<file path="src/rtl/arb_pkg.sv">
// Shared types for the main-memory arbiter: FSM state, transaction owner,
// round-robin pointer (only used when ARB_RR_EN is defined), counter sizing.
package arb_pkg;

  typedef enum logic [1:0] {
    IDLE,
    OWN_I,
    OWN_D,
    DRAIN
  } state_t;

  typedef enum logic [1:0] {
    OWN_NONE,
    OWN_ICACHE,
    OWN_DCACHE
  } owner_t;

  // Requester that was served most recently; the other one wins a tie.
  typedef enum logic {
    RR_I,
    RR_D
  } rr_t;

  // Width of a counter that must hold 0..max_out inclusive.
  function automatic int unsigned cnt_width(input int unsigned max_out);
    return $clog2(max_out + 1);
  endfunction

endpackage

</file>
<file path="src/rtl/arb_dff.sv">
// Plain D flip-flop cell, asynchronous active-high reset to zero.
module arb_dff #(
  parameter int unsigned W = 1
) (
  input  logic         clk,
  input  logic         rst,
  input  logic [W-1:0] d,
  output logic [W-1:0] q
);

  // Register the input; clear immediately on reset.
  always_ff @(posedge clk or posedge rst) begin
    if (rst) q <= '0;
    else     q <= d;
  end

endmodule

</file>
<file path="src/rtl/arb_out_ctr.sv">
// Outstanding-read counter for the arbiter: saturating up/down counter with
// full/empty flags. A decrement on an empty counter is dropped so stray
// responses cannot underflow it; simultaneous inc/dec leaves it unchanged.
module arb_out_ctr #(
  parameter int unsigned MAX = 4,
  parameter int unsigned W   = $clog2(MAX + 1)
) (
  input  logic clk,
  input  logic rst,
  input  logic inc,
  input  logic dec,
  output logic full,
  output logic empty,
  output logic will_empty
);

  logic [W-1:0] cnt;
  logic [W-1:0] cnt_nxt;
  logic         inc_ok;
  logic         dec_ok;

  // Flags and next count; will_empty ignores inc so it can feed the FSM
  // without a combinational path back through the grant logic.
  always_comb begin
    empty      = (cnt == '0);
    full       = (cnt == W'(MAX));
    dec_ok     = dec & ~empty;
    inc_ok     = inc & (~full | dec_ok);
    will_empty = empty | ((cnt == W'(1)) & dec_ok);
    cnt_nxt    = cnt;
    if (inc_ok & ~dec_ok)      cnt_nxt = cnt + 1'b1;
    else if (dec_ok & ~inc_ok) cnt_nxt = cnt - 1'b1;
  end

  arb_dff #(.W(W)) u_cnt (
    .clk (clk),
    .rst (rst),
    .d   (cnt_nxt),
    .q   (cnt)
  );

endmodule

</file>
<file path="src/rtl/mem_arbiter.sv">
// Main-memory arbiter between I-cache and D-cache. Grants whole transactions
// to one cache, counts reads in flight and steers returning data to the owner.
// Optional ARB_RR_EN: round-robin on simultaneous requests in IDLE instead of
// fixed D-over-I priority.
module mem_arbiter
  import arb_pkg::*;
#(
  parameter int unsigned ADDR_W  = 16,
  parameter int unsigned DATA_W  = 16,
  parameter int unsigned MAX_OUT = 4
) (
  input  logic              clk,
  input  logic              rst,
  input  logic              i_req,
  input  logic [ADDR_W-1:0] i_addr,
  output logic              i_gnt,
  output logic              i_data_valid,
  input  logic              d_req,
  input  logic              d_wr,
  input  logic [ADDR_W-1:0] d_addr,
  input  logic [DATA_W-1:0] d_wdata,
  output logic              d_gnt,
  output logic              d_data_valid,
  output logic [DATA_W-1:0] rd_data,
  output logic              mem_en,
  output logic              mem_wr,
  output logic [ADDR_W-1:0] mem_addr,
  output logic [DATA_W-1:0] mem_wdata,
  input  logic [DATA_W-1:0] mem_rdata,
  input  logic              mem_data_valid
);

  localparam int unsigned CNT_W = cnt_width(MAX_OUT);

  state_t state, state_nxt;
  owner_t owner, owner_nxt;
  logic   cnt_full, cnt_empty, cnt_will_empty;
  logic   stall;
  logic   win_d;

  assign stall = cnt_full & ~mem_data_valid;

`ifdef ARB_RR_EN
  rr_t rr_ptr;

  // Remember who was served last whenever a transaction leaves OWN_x.
  always_ff @(posedge clk or posedge rst) begin
    if (rst)                                     rr_ptr <= RR_I;
    else if (state == OWN_I && state_nxt != OWN_I) rr_ptr <= RR_I;
    else if (state == OWN_D && state_nxt != OWN_D) rr_ptr <= RR_D;
  end

  assign win_d = d_req & (~i_req | (rr_ptr == RR_I));
`else
  assign win_d = d_req;
`endif

  // State and owner registers.
  always_ff @(posedge clk or posedge rst) begin
    if (rst) begin
      state <= IDLE;
      owner <= OWN_NONE;
    end else begin
      state <= state_nxt;
      owner <= owner_nxt;
    end
  end

  // Next state, owner and grants; owner is held through DRAIN so late
  // responses still reach the cache that issued them.
  always_comb begin
    state_nxt = state;
    owner_nxt = owner;
    i_gnt     = 1'b0;
    d_gnt     = 1'b0;
    mem_wr    = 1'b0;
    unique case (state)
      IDLE: begin
        if (win_d) begin
          state_nxt = OWN_D;
          owner_nxt = OWN_DCACHE;
        end else if (i_req) begin
          state_nxt = OWN_I;
          owner_nxt = OWN_ICACHE;
        end
      end
      OWN_I: begin
        i_gnt = i_req & ~stall;
        if (!i_req) begin
          if (cnt_will_empty) begin
            state_nxt = IDLE;
            owner_nxt = OWN_NONE;
          end else begin
            state_nxt = DRAIN;
          end
        end
      end
      OWN_D: begin
        d_gnt  = d_req & ~stall;
        mem_wr = d_wr & d_gnt;
        if (!d_req) begin
          if (cnt_will_empty) begin
            state_nxt = IDLE;
            owner_nxt = OWN_NONE;
          end else begin
            state_nxt = DRAIN;
          end
        end
      end
      DRAIN: begin
        if (cnt_will_empty) begin
          state_nxt = IDLE;
          owner_nxt = OWN_NONE;
        end
      end
      default: begin
        state_nxt = IDLE;
        owner_nxt = OWN_NONE;
      end
    endcase
  end

  // Memory request muxing and response steering.
  always_comb begin
    mem_en       = i_gnt | d_gnt;
    rd_data      = mem_rdata;
    mem_addr     = '0;
    mem_wdata    = '0;
    i_data_valid = 1'b0;
    d_data_valid = 1'b0;
    unique case (owner)
      OWN_ICACHE: begin
        mem_addr     = i_addr;
        i_data_valid = mem_data_valid & ~cnt_empty;
      end
      OWN_DCACHE: begin
        mem_addr     = d_addr;
        mem_wdata    = d_wdata;
        d_data_valid = mem_data_valid & ~cnt_empty;
      end
      default: ;
    endcase
  end

  arb_out_ctr #(
    .MAX (MAX_OUT),
    .W   (CNT_W)
  ) u_out_ctr (
    .clk        (clk),
    .rst        (rst),
    .inc        (mem_en & ~mem_wr),
    .dec        (mem_data_valid),
    .full       (cnt_full),
    .empty      (cnt_empty),
    .will_empty (cnt_will_empty)
  );

endmodule

</file>
<file path="config.mk">
export PLATFORM = ihp-sg13g2
export DESIGN_NAME = mem_arbiter
export DESIGN_NICKNAME = d
export VERILOG_FILES = /design/src/rtl/arb_pkg.sv /design/src/rtl/arb_dff.sv /design/src/rtl/arb_out_ctr.sv /design/src/rtl/mem_arbiter.sv
export SDC_FILE = /design/constraint.sdc
export NUM_CORES = 1
export LEC_CHECK = 0
export BUFFER_PORTS_ARGS = -buffer_cell sg13g2_buf_2
export CAP_MARGIN = 40
export CORE_MARGIN = 35
export CORE_UTILIZATION = 36
export CTS_BUF_LIST = sg13g2_buf_4
export CTS_CLUSTER_DIAMETER = 120
export CTS_CLUSTER_SIZE = 8
export DETAILED_ROUTE_END_ITERATION = 10
export PLACE_DENSITY = 0.88
export SYNTH_ARGS = -nofsm -noshare
export SYNTH_HDL_FRONTEND = slang
export SYNTH_HIERARCHICAL = 1
export SYNTH_SLANG_ARGS = --single-unit
</file>
<file path="constraint.sdc">
create_clock -name clk -period 1.5 [get_ports clk]
set_input_delay 0 -clock clk [delete_from_list [all_inputs] [get_ports clk]]
set_output_delay 0 -clock clk [all_outputs]
set_load 0.05 [all_outputs]
</file>
==> metrics, run 1 <==
Yosys warnings=5; NetSw=about 1.2 mW; H-Tree Depth=1; max-fanout violation count=0; total power=between 2 and 2.5 mW; leading area contributor after synthesis=dfrbpq_1; die height=136 um; Max Clock Skew=0.00216 ns; post-DP HPWL=6210 um; P_leak=roughly 120 nW; Reg power frac=about 19%; most frequent cells in the layout=buf_2, inv_1, and2_1, a22oi_1, o21ai_1; most common cell after layout, fill and taps aside=buf_2; total track usage=4.49%; Peak VDD IR=14000 uV; largest net degree at the start of global routing=9; area occupied by multi-input gates=approximately 850 um^2; Max-Slew Margin vs Limit=88.0%; number of synthesized register bits=7; CORE AREA=about 0.0040 mm^2; max incr delay on CP=0.23 ns; slew of the pin with the lowest slew margin=between 0.3 and 0.4 ns; crit share post-route=between 80 and 90%; First DRT Iteration DRCs=between 60 and 70; Logic pwr share=74.9%; final net count=~290; share of cells above drive strength 1=45.5%; status=finished clean; Metal3 Usage GRT=under 10%; CP Max Fanout=8; Residual DRC=0; critical path's top delay family=simple AND/OR/NAND/NOR gates; vias in the first global route=slightly above 1000; Ant. Diodes=0; number of max-slew violations in the final report=0; Tap Count=0; Setup Fix Bufs, Post-CTS=0; Mapped Cells=140; Post-Syn Area=0.00157 mm^2; CTS Buf Count=3; post-cts sizing count=0; DR WL/cell=a little over 30 um; CTS Sinks=7; initial antenna violation count=0; Avg Cell Area, Syn=roughly 11 um^2; f_max=approximately 760 MHz; Post-Route WL=slightly below 7000 um; Synth cell types=24; Setup Crit Path Kind=flop to flop; first-pass GRT wire length=between 8000 and 9000 um; CTS Buffer Depth=2; RSZ-0062 raised after global routing=no; synthesis-to-finish area growth=44.6%; Sw Share=a little under three fifths; GRT overflow=0; Worst path slowest cell=dfrbpq_1; Critical Path Source Type=flop; Horiz. Die Dim=about 140 um; Clk Tree Root Cell=buf_4; I/O pin count=between 100 and 150; crit path buf inv count=0; Seq/Total Area, Yosys=approximately 22%; Metal2 usage=about 8.6%; synth top area cells=dfrbpq_1, a22oi_1, and2_1; crit path time final=roughly 1.3 ns; Worst Hold Class=input pin to primary output; Initial DRT Pass Iterations=4; Final Hold Viols=0; fill cell count=245; internal power=roughly 0.9 mW; Routability Congestion=~0.65; layer with the highest usage=Metal3; Worst EP required=1.54 ns; Final Setup Violations=0; Initial Util=39.5%; max cap viols=0; CP Capture Type=flop; CTS tree=done; Sequential Area=343 um^2; Setup TNS=0 ns; Power per Cell Area=between 900 and 1000 mW/mm^2; clock slew at reported path FFs=~0.03 ns; vias per cell=just under 5; Core Rows=16; die footprint=between 0.015 and 0.02 mm^2; Via Count=1090; worst path arrival time=~1.4 ns; share of the synthesized area in the top cell type=between 20% and 30%; Syn Nets=210; Worst-Skew Late Latency=between 0.15 and 0.2 ns; crit-path cells=nand2b_2, or2_1, o21ai_1, nor2b_1, nor2b_2, a221oi_1, a21oi_2; Buffers on Ports=91; hold_buf cts=0; Clk pwr share=~5.7%; Final Non-Filler Cells=approximately 220; placed insts=between 200 and 250; remaining antenna violation count=0; fraction of Metal4 tracks used by global routing=0%
-- synthesized netlist by cell type (all sizes together) --
cell type	instances
nand3	2
nor2	6
nor3	3
buf	22
o21ai	12
nand2b	4
mux2	1
inv	25
and2	19
nand2	1
or2	3
a22oi	17
a21oi	7
dfrbpq	7
nor2b	7
nand3b	1
xor2	1
a221oi	2
-- sequential cells by signal, summed over array words and instances, names as in the netlist --
register           count
owner                  2
state                  2
u_out_ctr/u_cnt/q      3
-- final timing paths --
kind,from,endpoint,slack (ns),depth (start not counted)
max,state[1]$_DFFE_PP0P_,u_out_ctr/u_cnt/q[1]$_DFF_PP0_,0.18,7
min,mem_rdata[10],rd_data[10],0.00004,0
max reg2reg,state[1]$_DFFE_PP0P_,u_out_ctr/u_cnt/q[1]$_DFF_PP0_,0.18,7
min reg2reg,owner[0]$_DFFE_PP0P_,owner[0]$_DFFE_PP0P_,0.31,2
max in group asynchronous,rst,owner[1]$_DFFE_PP0P_,1.35,2
min in group asynchronous,rst,u_out_ctr/u_cnt/q[0]$_DFF_PP0_,0.06,2
-- cell families after synthesis --
family,after synthesis,synth area share [%]
DFF,7,21.9
and+or+nand+nor,46,26.8
xor gates and xnor gates,1,0.925
muxes,1,1.27
AOI/OAI and AO/OA,38,24.9
buffers and inverters,47,24.2
-- power by group through the flow --
| stage | clock (mW) | sequential (mW) | combinational (mW) |
|---|---|---|---|
| finish | 0.120 | 0.405 | 1.57 |
| global route | 0.134 | 0.413 | 1.66 |
| CTS | 0.123 | 0.405 | 1.58 |
| detailed placement | 0 | 0.407 | 1.57 |
| global placement | 0 | 0.407 | 1.56 |
| floorplan | 0 | 0.394 | 1.27 |
-- through the flow --
step	cell area [um^2]	hold WS (ns)	utilization (%)	setup WS [ns]
final	2270	0.0000384	57.1	0.185
after floorplan	1570	0.108	-	0.329
after global routing	2270	0.000632	57.1	0.0823
after CTS	2270	0.000199	57.1	0.192
after global placement	2220	0.000199	55.8	0.249
after detailed placement	2220	0.000199	55.8	0.211
-- per-layer routing --
metal   wire [um]  vias up
Metal1          -      611
Metal2       2680      467
Metal3       4050       12
Metal4         47        0
Metal5          0        -
-- worst reg2reg max path: stages (launching register included) --
cell	delay (ns)
dfrbpq_1	0.23
nand2b_2	0.15
or2_1	0.13
o21ai_1	0.04
nor2b_1	0.23
nor2b_2	0.21
a221oi_1	0.12
a21oi_2	0.08
-- area by class of cell --
class                           instances  area share (%)
Sequential cell                         7            15.1
Multi-Input combinational cell         86            37.3
Timing Repair Buffer                  100            39.2
Clock buffer                            3            1.92
Clock inverter                          1           0.240
Inverter                               25            6.16
Power figures use the tool's default switching activity.
==> run 2, diff against run 1 <==
Settings changed: PLACE_DENSITY 0.88 to 0.87.
==> run 2 against run 1 <==
Core utilization is 0.14 points lower. Critical path depth stayed put. Setup slack worse by 0.0016 ns. Register-to-register slack about the same. Sequential share of layout area is essentially flat. Global-route usage shrank 0.16 points. Via count down 1.1%. Routed wire length down 3.8%. Non-clock buffer count is 1 lower. Worst hold slack is essentially flat. Total power fell by 0.11%. Combinational power about the same.
==> metrics, run 2 (synthesized netlist as in run 1, its figures left out) <==
crit path buf inv count=0 (unchanged); initial antenna violation count=0 (unchanged); DR WL/cell=29.5 um (was 30.5 um); Max Clock Skew=0.00113 ns (was 0.00216 ns); CP Capture Type=flop (unchanged); Largest regs=u_out_ctr/u_cnt/q x3, owner x2, state x2 (unchanged); status=finished clean (unchanged); Horiz. Die Dim=136 um (unchanged); worst path arrival time=1.35 ns (about the same); Via Count=1078 (was 1090); First DRT Iteration DRCs=47 (was 66); Metal3 Wirelength=3820 um (was 4050 um); total power=2.09 mW (was 2.10 mW); Initial Util=39.5% (unchanged); Post-Route WL=6520 um (was 6770 um); Routability Congestion=0.652 (was 0.648); Setup TNS=0 ns (unchanged); GRT overflow=0 (unchanged); max incr delay on CP=0.24 ns (was 0.23 ns); Final Hold Viols=0 (unchanged); Power per Cell Area=925 mW/mm^2 (was 923 mW/mm^2); WHS=0.0000384 ns (about the same); RSZ-0062 raised after global routing=no (unchanged); I/O pin count=124 (unchanged); most common cell after layout, fill and taps aside=buf_2 (unchanged); Metal4 WL=23 um (was 47 um); crit path time final=1.32 ns (about the same); Worst path slowest cell=nor2b_1 (was dfrbpq_1); Final Setup Violations=0 (unchanged); vias per cell=4.88 (was 4.91); CORE AREA=0.00398 mm^2 (unchanged); DR top layer=Metal4 (unchanged); Tap Count=0 (unchanged); H-Tree Depth=1 (unchanged); Peak VDD IR=5570 uV (was 14000 uV); CTS Sinks=7 (unchanged); clock slew at reported path FFs=0.03 ns (about the same); Ant. Diodes=0 (unchanged); largest net degree at the start of global routing=9 (unchanged); crit-path cells=nand2b_2, or2_1, o21ai_1, nor2b_1, nor2b_2, a221oi_1, a21oi_2 (unchanged); Core Rows=16 (unchanged); Residual DRC=0 (unchanged); Worst Hold Class=input pin to primary output (unchanged); total track usage=4.33% (was 4.49%); synthesis-to-finish area growth=44.3% (was 44.6%); die height=136 um (unchanged); slack of the critical path=0.183 ns (was 0.185 ns); max-fanout violation count=0 (unchanged); die footprint=0.0185 mm^2 (unchanged); P_leak=122 nW (was 120 nW); number of max-slew violations in the final report=0 (unchanged); CTS Buffer Depth=2 (unchanged); Setup WS pre-CTS=0.196 ns (was 0.211 ns); post-cts sizing count=0 (unchanged); Setup Crit Path Kind=flop to flop (unchanged); post-DP HPWL=6030 um (was 6210 um); f_max=759 MHz (was 760 MHz); max cap viols=0 (unchanged); Max-Slew Margin vs Limit=88.2% (was 88.0%); hold path startpoint=mem_rdata[10] (unchanged); CTS Buf Count=3 (unchanged); Critical Path Source Type=flop (unchanged); share of cells above drive strength 1=46.2% (was 45.5%); Worst R2R Start=state[1]$_DFFE_PP0P_ (unchanged); Clk Tree Root Cell=buf_4 (unchanged); Worst-Skew Late Latency=0.16 ns (about the same); crit share post-route=87.8% (was 87.7%); wl on Metal2=2680 um (about the same); CP Max Fanout=8 (unchanged); vias in the first global route=1034 (was 1018); hold_buf cts=0 (unchanged); remaining antenna violation count=0 (unchanged); Setup Fix Bufs, Post-CTS=0 (unchanged); first-pass GRT wire length=8250 um (was 8470 um); critical path's top delay family=simple AND/OR/NAND/NOR gates (unchanged); Setup crit start=state[1]$_DFFE_PP0P_ (unchanged); Worst EP required=1.54 ns (about the same); most frequent cells in the layout=buf_2, inv_1, and2_1, a22oi_1, o21ai_1 (unchanged); Most flops, register=u_out_ctr/u_cnt/q (unchanged); Buffers on Ports=91 (unchanged); max reg flops=3 (unchanged); slew of the pin with the lowest slew margin=0.297 ns (was 0.302 ns); Initial DRT Pass Iterations=4 (unchanged); final net count=292 (was 293); CTS tree=done (unchanged); r2r setup slk=0.18 ns (about the same)
## run 2: worst paths after layout
kind | cells past startpoint | to
setup / recovery | 7 | u_out_ctr/u_cnt/q[1]$_DFF_PP0_
hold / removal | 0 | rd_data[10]
setup reg to reg | 7 | u_out_ctr/u_cnt/q[1]$_DFF_PP0_
hold reg to reg | 2 | owner[1]$_DFFE_PP0P_
max in group asynchronous | 2 | owner[1]$_DFFE_PP0P_
min in group asynchronous | 2 | u_out_ctr/u_cnt/q[2]$_DFF_PP0_
## run 2: area by class of cell
cell class                      count  area [um^2]
Clock buffer                        3         43.5
Inverter                           25          140
Timing Repair Buffer               99          885
Sequential cell                     7          343
Fill cell                         235         1710
Multi-Input combinational cell     86          847
Clock inverter                      1         5.44
## run 2: metal layers
| metal | global-route usage [%] | vias up |
|---|---|---|
| Metal5 | 0 | - |
| Metal4 | 0.0247 | 0 |
| Metal3 | 8.95 | 12 |
| Metal2 | 8.21 | 456 |
| Metal1 | - | 610 |
## run 2: per-stage QoR
stage                     utilization [%]  instances  area, um^2
after detailed placement             55.7        217        2220
after floorplan                         -        140        1570
after global placement               55.7        217        2220
after global routing                 56.9        221        2260
final                                56.9        221        2260
after CTS                            56.9        221        2260
## run 2: worst register-to-register path, stage by stage, from the launching register on
cell	delay (ns)
dfrbpq_1	0.23
nand2b_2	0.15
or2_1	0.13
o21ai_1	0.04
nor2b_1	0.24
nor2b_2	0.22
a221oi_1	0.12
a21oi_2	0.07
## run 2: where the power goes
part           total [mW]  internal [mW]  switching (mW)
Combinational        1.57          0.487            1.08
Sequential          0.409          0.352          0.0570
Clock               0.116         0.0749          0.0407
==> run 3, diff against run 2 <==
Settings changed: BUFFER_PORTS_ARGS -buffer_cell sg13g2_buf_2 to -buffer_cell sg13g2_buf_4.
==> run 3 against run 2 <==
First-iteration DRC count is 4.3% higher. Routed wire length is 11% higher. Total power is 11% higher. Via count is 7.1% higher. Largest power group unchanged. Critical endpoint is now u_out_ctr/u_cnt/q[2]$_DFF_PP0_. Sequential share of layout area is 2.7 points lower. Highest routed layer unchanged.
==> metrics, run 3 (synthesized netlist as in run 1, its figures left out) <==
post-DP HPWL=6850 um (was 6030 um); worst path arrival time=1.36 ns (was 1.35 ns); crit path time final=1.33 ns (was 1.32 ns); most common cell after layout, fill and taps aside=buf_4 (was buf_2); FF-to-FF End=u_out_ctr/u_cnt/q[2]$_DFF_PP0_ (was u_out_ctr/u_cnt/q[1]$_DFF_PP0_); Buffers on Ports=91 (unchanged); Core Rows=16 (unchanged); Max Clock Skew=0.00360 ns (was 0.00113 ns); slew of the pin with the lowest slew margin=0.281 ns (was 0.297 ns); hold depth=0 (unchanged); First DRT Iteration DRCs=49 (was 47); Horiz. Die Dim=136 um (unchanged); Critical Path Source Type=flop (unchanged); CP Max Fanout=8 (unchanged); I/O pin count=124 (unchanged); Final Hold Viols=0 (unchanged); vias in the first global route=1095 (was 1034); Post-Route WL=7240 um (was 6520 um); Ant. Diodes=0 (unchanged); clock slew at reported path FFs=0.04 ns (was 0.03 ns); CTS tree=done (unchanged); CTS Buf Count=3 (unchanged); CORE AREA=0.00398 mm^2 (unchanged); synthesis-to-finish area growth=75.7% (was 44.3%); max reg flops=3 (unchanged); Worst-Skew Late Latency=0.16 ns (about the same); number of max-slew violations in the final report=0 (unchanged); Power per Cell Area=845 mW/mm^2 (was 925 mW/mm^2); CP Capture Type=flop (unchanged); post-route cell area=0.00276 mm^2 (was 0.00226 mm^2); Via Count=1154 (was 1078); CTS Buffer Depth=2 (unchanged); Post-Place Cell Area=0.00271 mm^2 (was 0.00222 mm^2); max cap viols=0 (unchanged); hold_buf cts=0 (unchanged); cells on worst reg2reg path=7 (unchanged); vias per cell=5.22 (was 4.88); P_leak=107 nW (was 122 nW); fin util=69.3% (was 56.9%); Max-Slew Margin vs Limit=88.8% (was 88.2%); GRT overflow=0 (unchanged); Largest regs=u_out_ctr/u_cnt/q x3, owner x2, state x2 (unchanged); Initial Util=39.5% (unchanged); max incr delay on CP=0.25 ns (was 0.24 ns); total track usage=5.04% (was 4.33%); initial antenna violation count=0 (unchanged); Initial DRT Pass Iterations=4 (unchanged); f_max=749 MHz (was 759 MHz); Worst Hold Class=input pin to primary output (unchanged); max-fanout violation count=0 (unchanged); slack of the critical path=0.166 ns (was 0.183 ns); H-Tree Depth=1 (unchanged); Tap Count=0 (unchanged); RSZ-0062 raised after global routing=no (unchanged); final net count=292 (unchanged); WHS=0.0000384 ns (unchanged); Setup TNS=0 ns (unchanged); Setup WS pre-CTS=0.198 ns (was 0.196 ns); Most flops, register=u_out_ctr/u_cnt/q (unchanged); Residual DRC=0 (unchanged); Setup Fix Bufs, Post-CTS=0 (unchanged); remaining antenna violation count=0 (unchanged); post-cts sizing count=0 (unchanged); status=finished clean (unchanged); Routability Congestion=0.648 (was 0.652); most frequent cells in the layout=buf_4, inv_1, and2_1, a22oi_1, o21ai_1 (was buf_2, inv_1, and2_1, a22oi_1, o21ai_1); Setup Crit Path Kind=flop to flop (unchanged); Final Setup Violations=0 (unchanged); Clk Tree Root Cell=buf_4 (unchanged); Worst EP required=1.52 ns (was 1.54 ns); die footprint=0.0185 mm^2 (unchanged); DR WL/cell=32.8 um (was 29.5 um); Peak VDD IR=6710 uV (was 5570 uV); first-pass GRT wire length=9530 um (was 8250 um); largest net degree at the start of global routing=9 (unchanged); crit share post-route=89.0% (was 87.8%); CTS Sinks=7 (unchanged); WHS Endpoint=rd_data[10] (unchanged); Worst R2R Start=state[1]$_DFFE_PP0P_ (unchanged); die height=136 um (unchanged); crit-path cells=nand2b_2, or2_1, o21ai_1, nor2b_1, nor2b_2, a21oi_1, a221oi_1 (was nand2b_2, or2_1, o21ai_1, nor2b_1, nor2b_2, a221oi_1, a21oi_2); r2r setup slk=0.17 ns (was 0.18 ns); hold path startpoint=mem_rdata[10] (unchanged); share of cells above drive strength 1=45.7% (was 46.2%); Worst path slowest cell=nor2b_1 (unchanged)
run 3: cell count changes in the layout (fill, tap and decap cells not counted):
cell,delta
buf_1,+1
buf_2,-92
buf_4,+91
run 3: cell type report:
type	count	area, um^2
Multi-Input combinational cell	86	847
Sequential cell	7	343
Clock inverter	1	5.44
Inverter	25	140
Clock buffer	3	43.5
Timing Repair Buffer	99	1380
Fill cell	198	1220
run 3: worst max path at each step:
stage,start,end,slack (ns)
4_1_cts,state[1]$_DFFE_PP0P_,u_out_ctr/u_cnt/q[1]$_DFF_PP0_,0.18
3_3_place_gp,state[1]$_DFFE_PP0P_,u_out_ctr/u_cnt/q[2]$_DFF_PP0_,0.27
2_1_floorplan,state[1]$_DFFE_PP0P_,u_out_ctr/u_cnt/q[1]$_DFF_PP0_,0.33
6_report,state[1]$_DFFE_PP0P_,u_out_ctr/u_cnt/q[2]$_DFF_PP0_,0.17
5_1_grt,state[0]$_DFFE_PP0P_,u_out_ctr/u_cnt/q[2]$_DFF_PP0_,0.09
3_5_place_dp,state[1]$_DFFE_PP0P_,u_out_ctr/u_cnt/q[1]$_DFF_PP0_,0.20
run 3: stage by stage:
stage | total power, mW | cells
after detailed placement | 2.22 | 217
after global routing | 2.45 | 221
final | 2.33 | 221
after global placement | 2.16 | 217
after CTS | 2.34 | 221
after floorplan | 1.67 | 140
run 3: power by group:
| part | total, mW | internal, mW | switching [mW] |
|---|---|---|---|
| clock | 0.121 | 0.0750 | 0.0459 |
| combinational | 1.80 | 0.670 | 1.13 |
| sequential | 0.408 | 0.351 | 0.0570 |
run 3: critical path: cells and delay by family (launching register included):
family / cells / cell delay [ns]
simple gates: 4 / 0.74
flops: 1 / 0.23
compound gates: 3 / 0.23
run 3: per-layer routing:
layer	GRT usage [%]	vias to the layer above	wire length [um]	part of all wire [%]
Metal1	-	609	-	-
Metal2	10.6	510	3030	42
Metal3	9.58	35	4070	56
Metal4	0.0247	0	141	1.9
Metal5	0	-	0	0
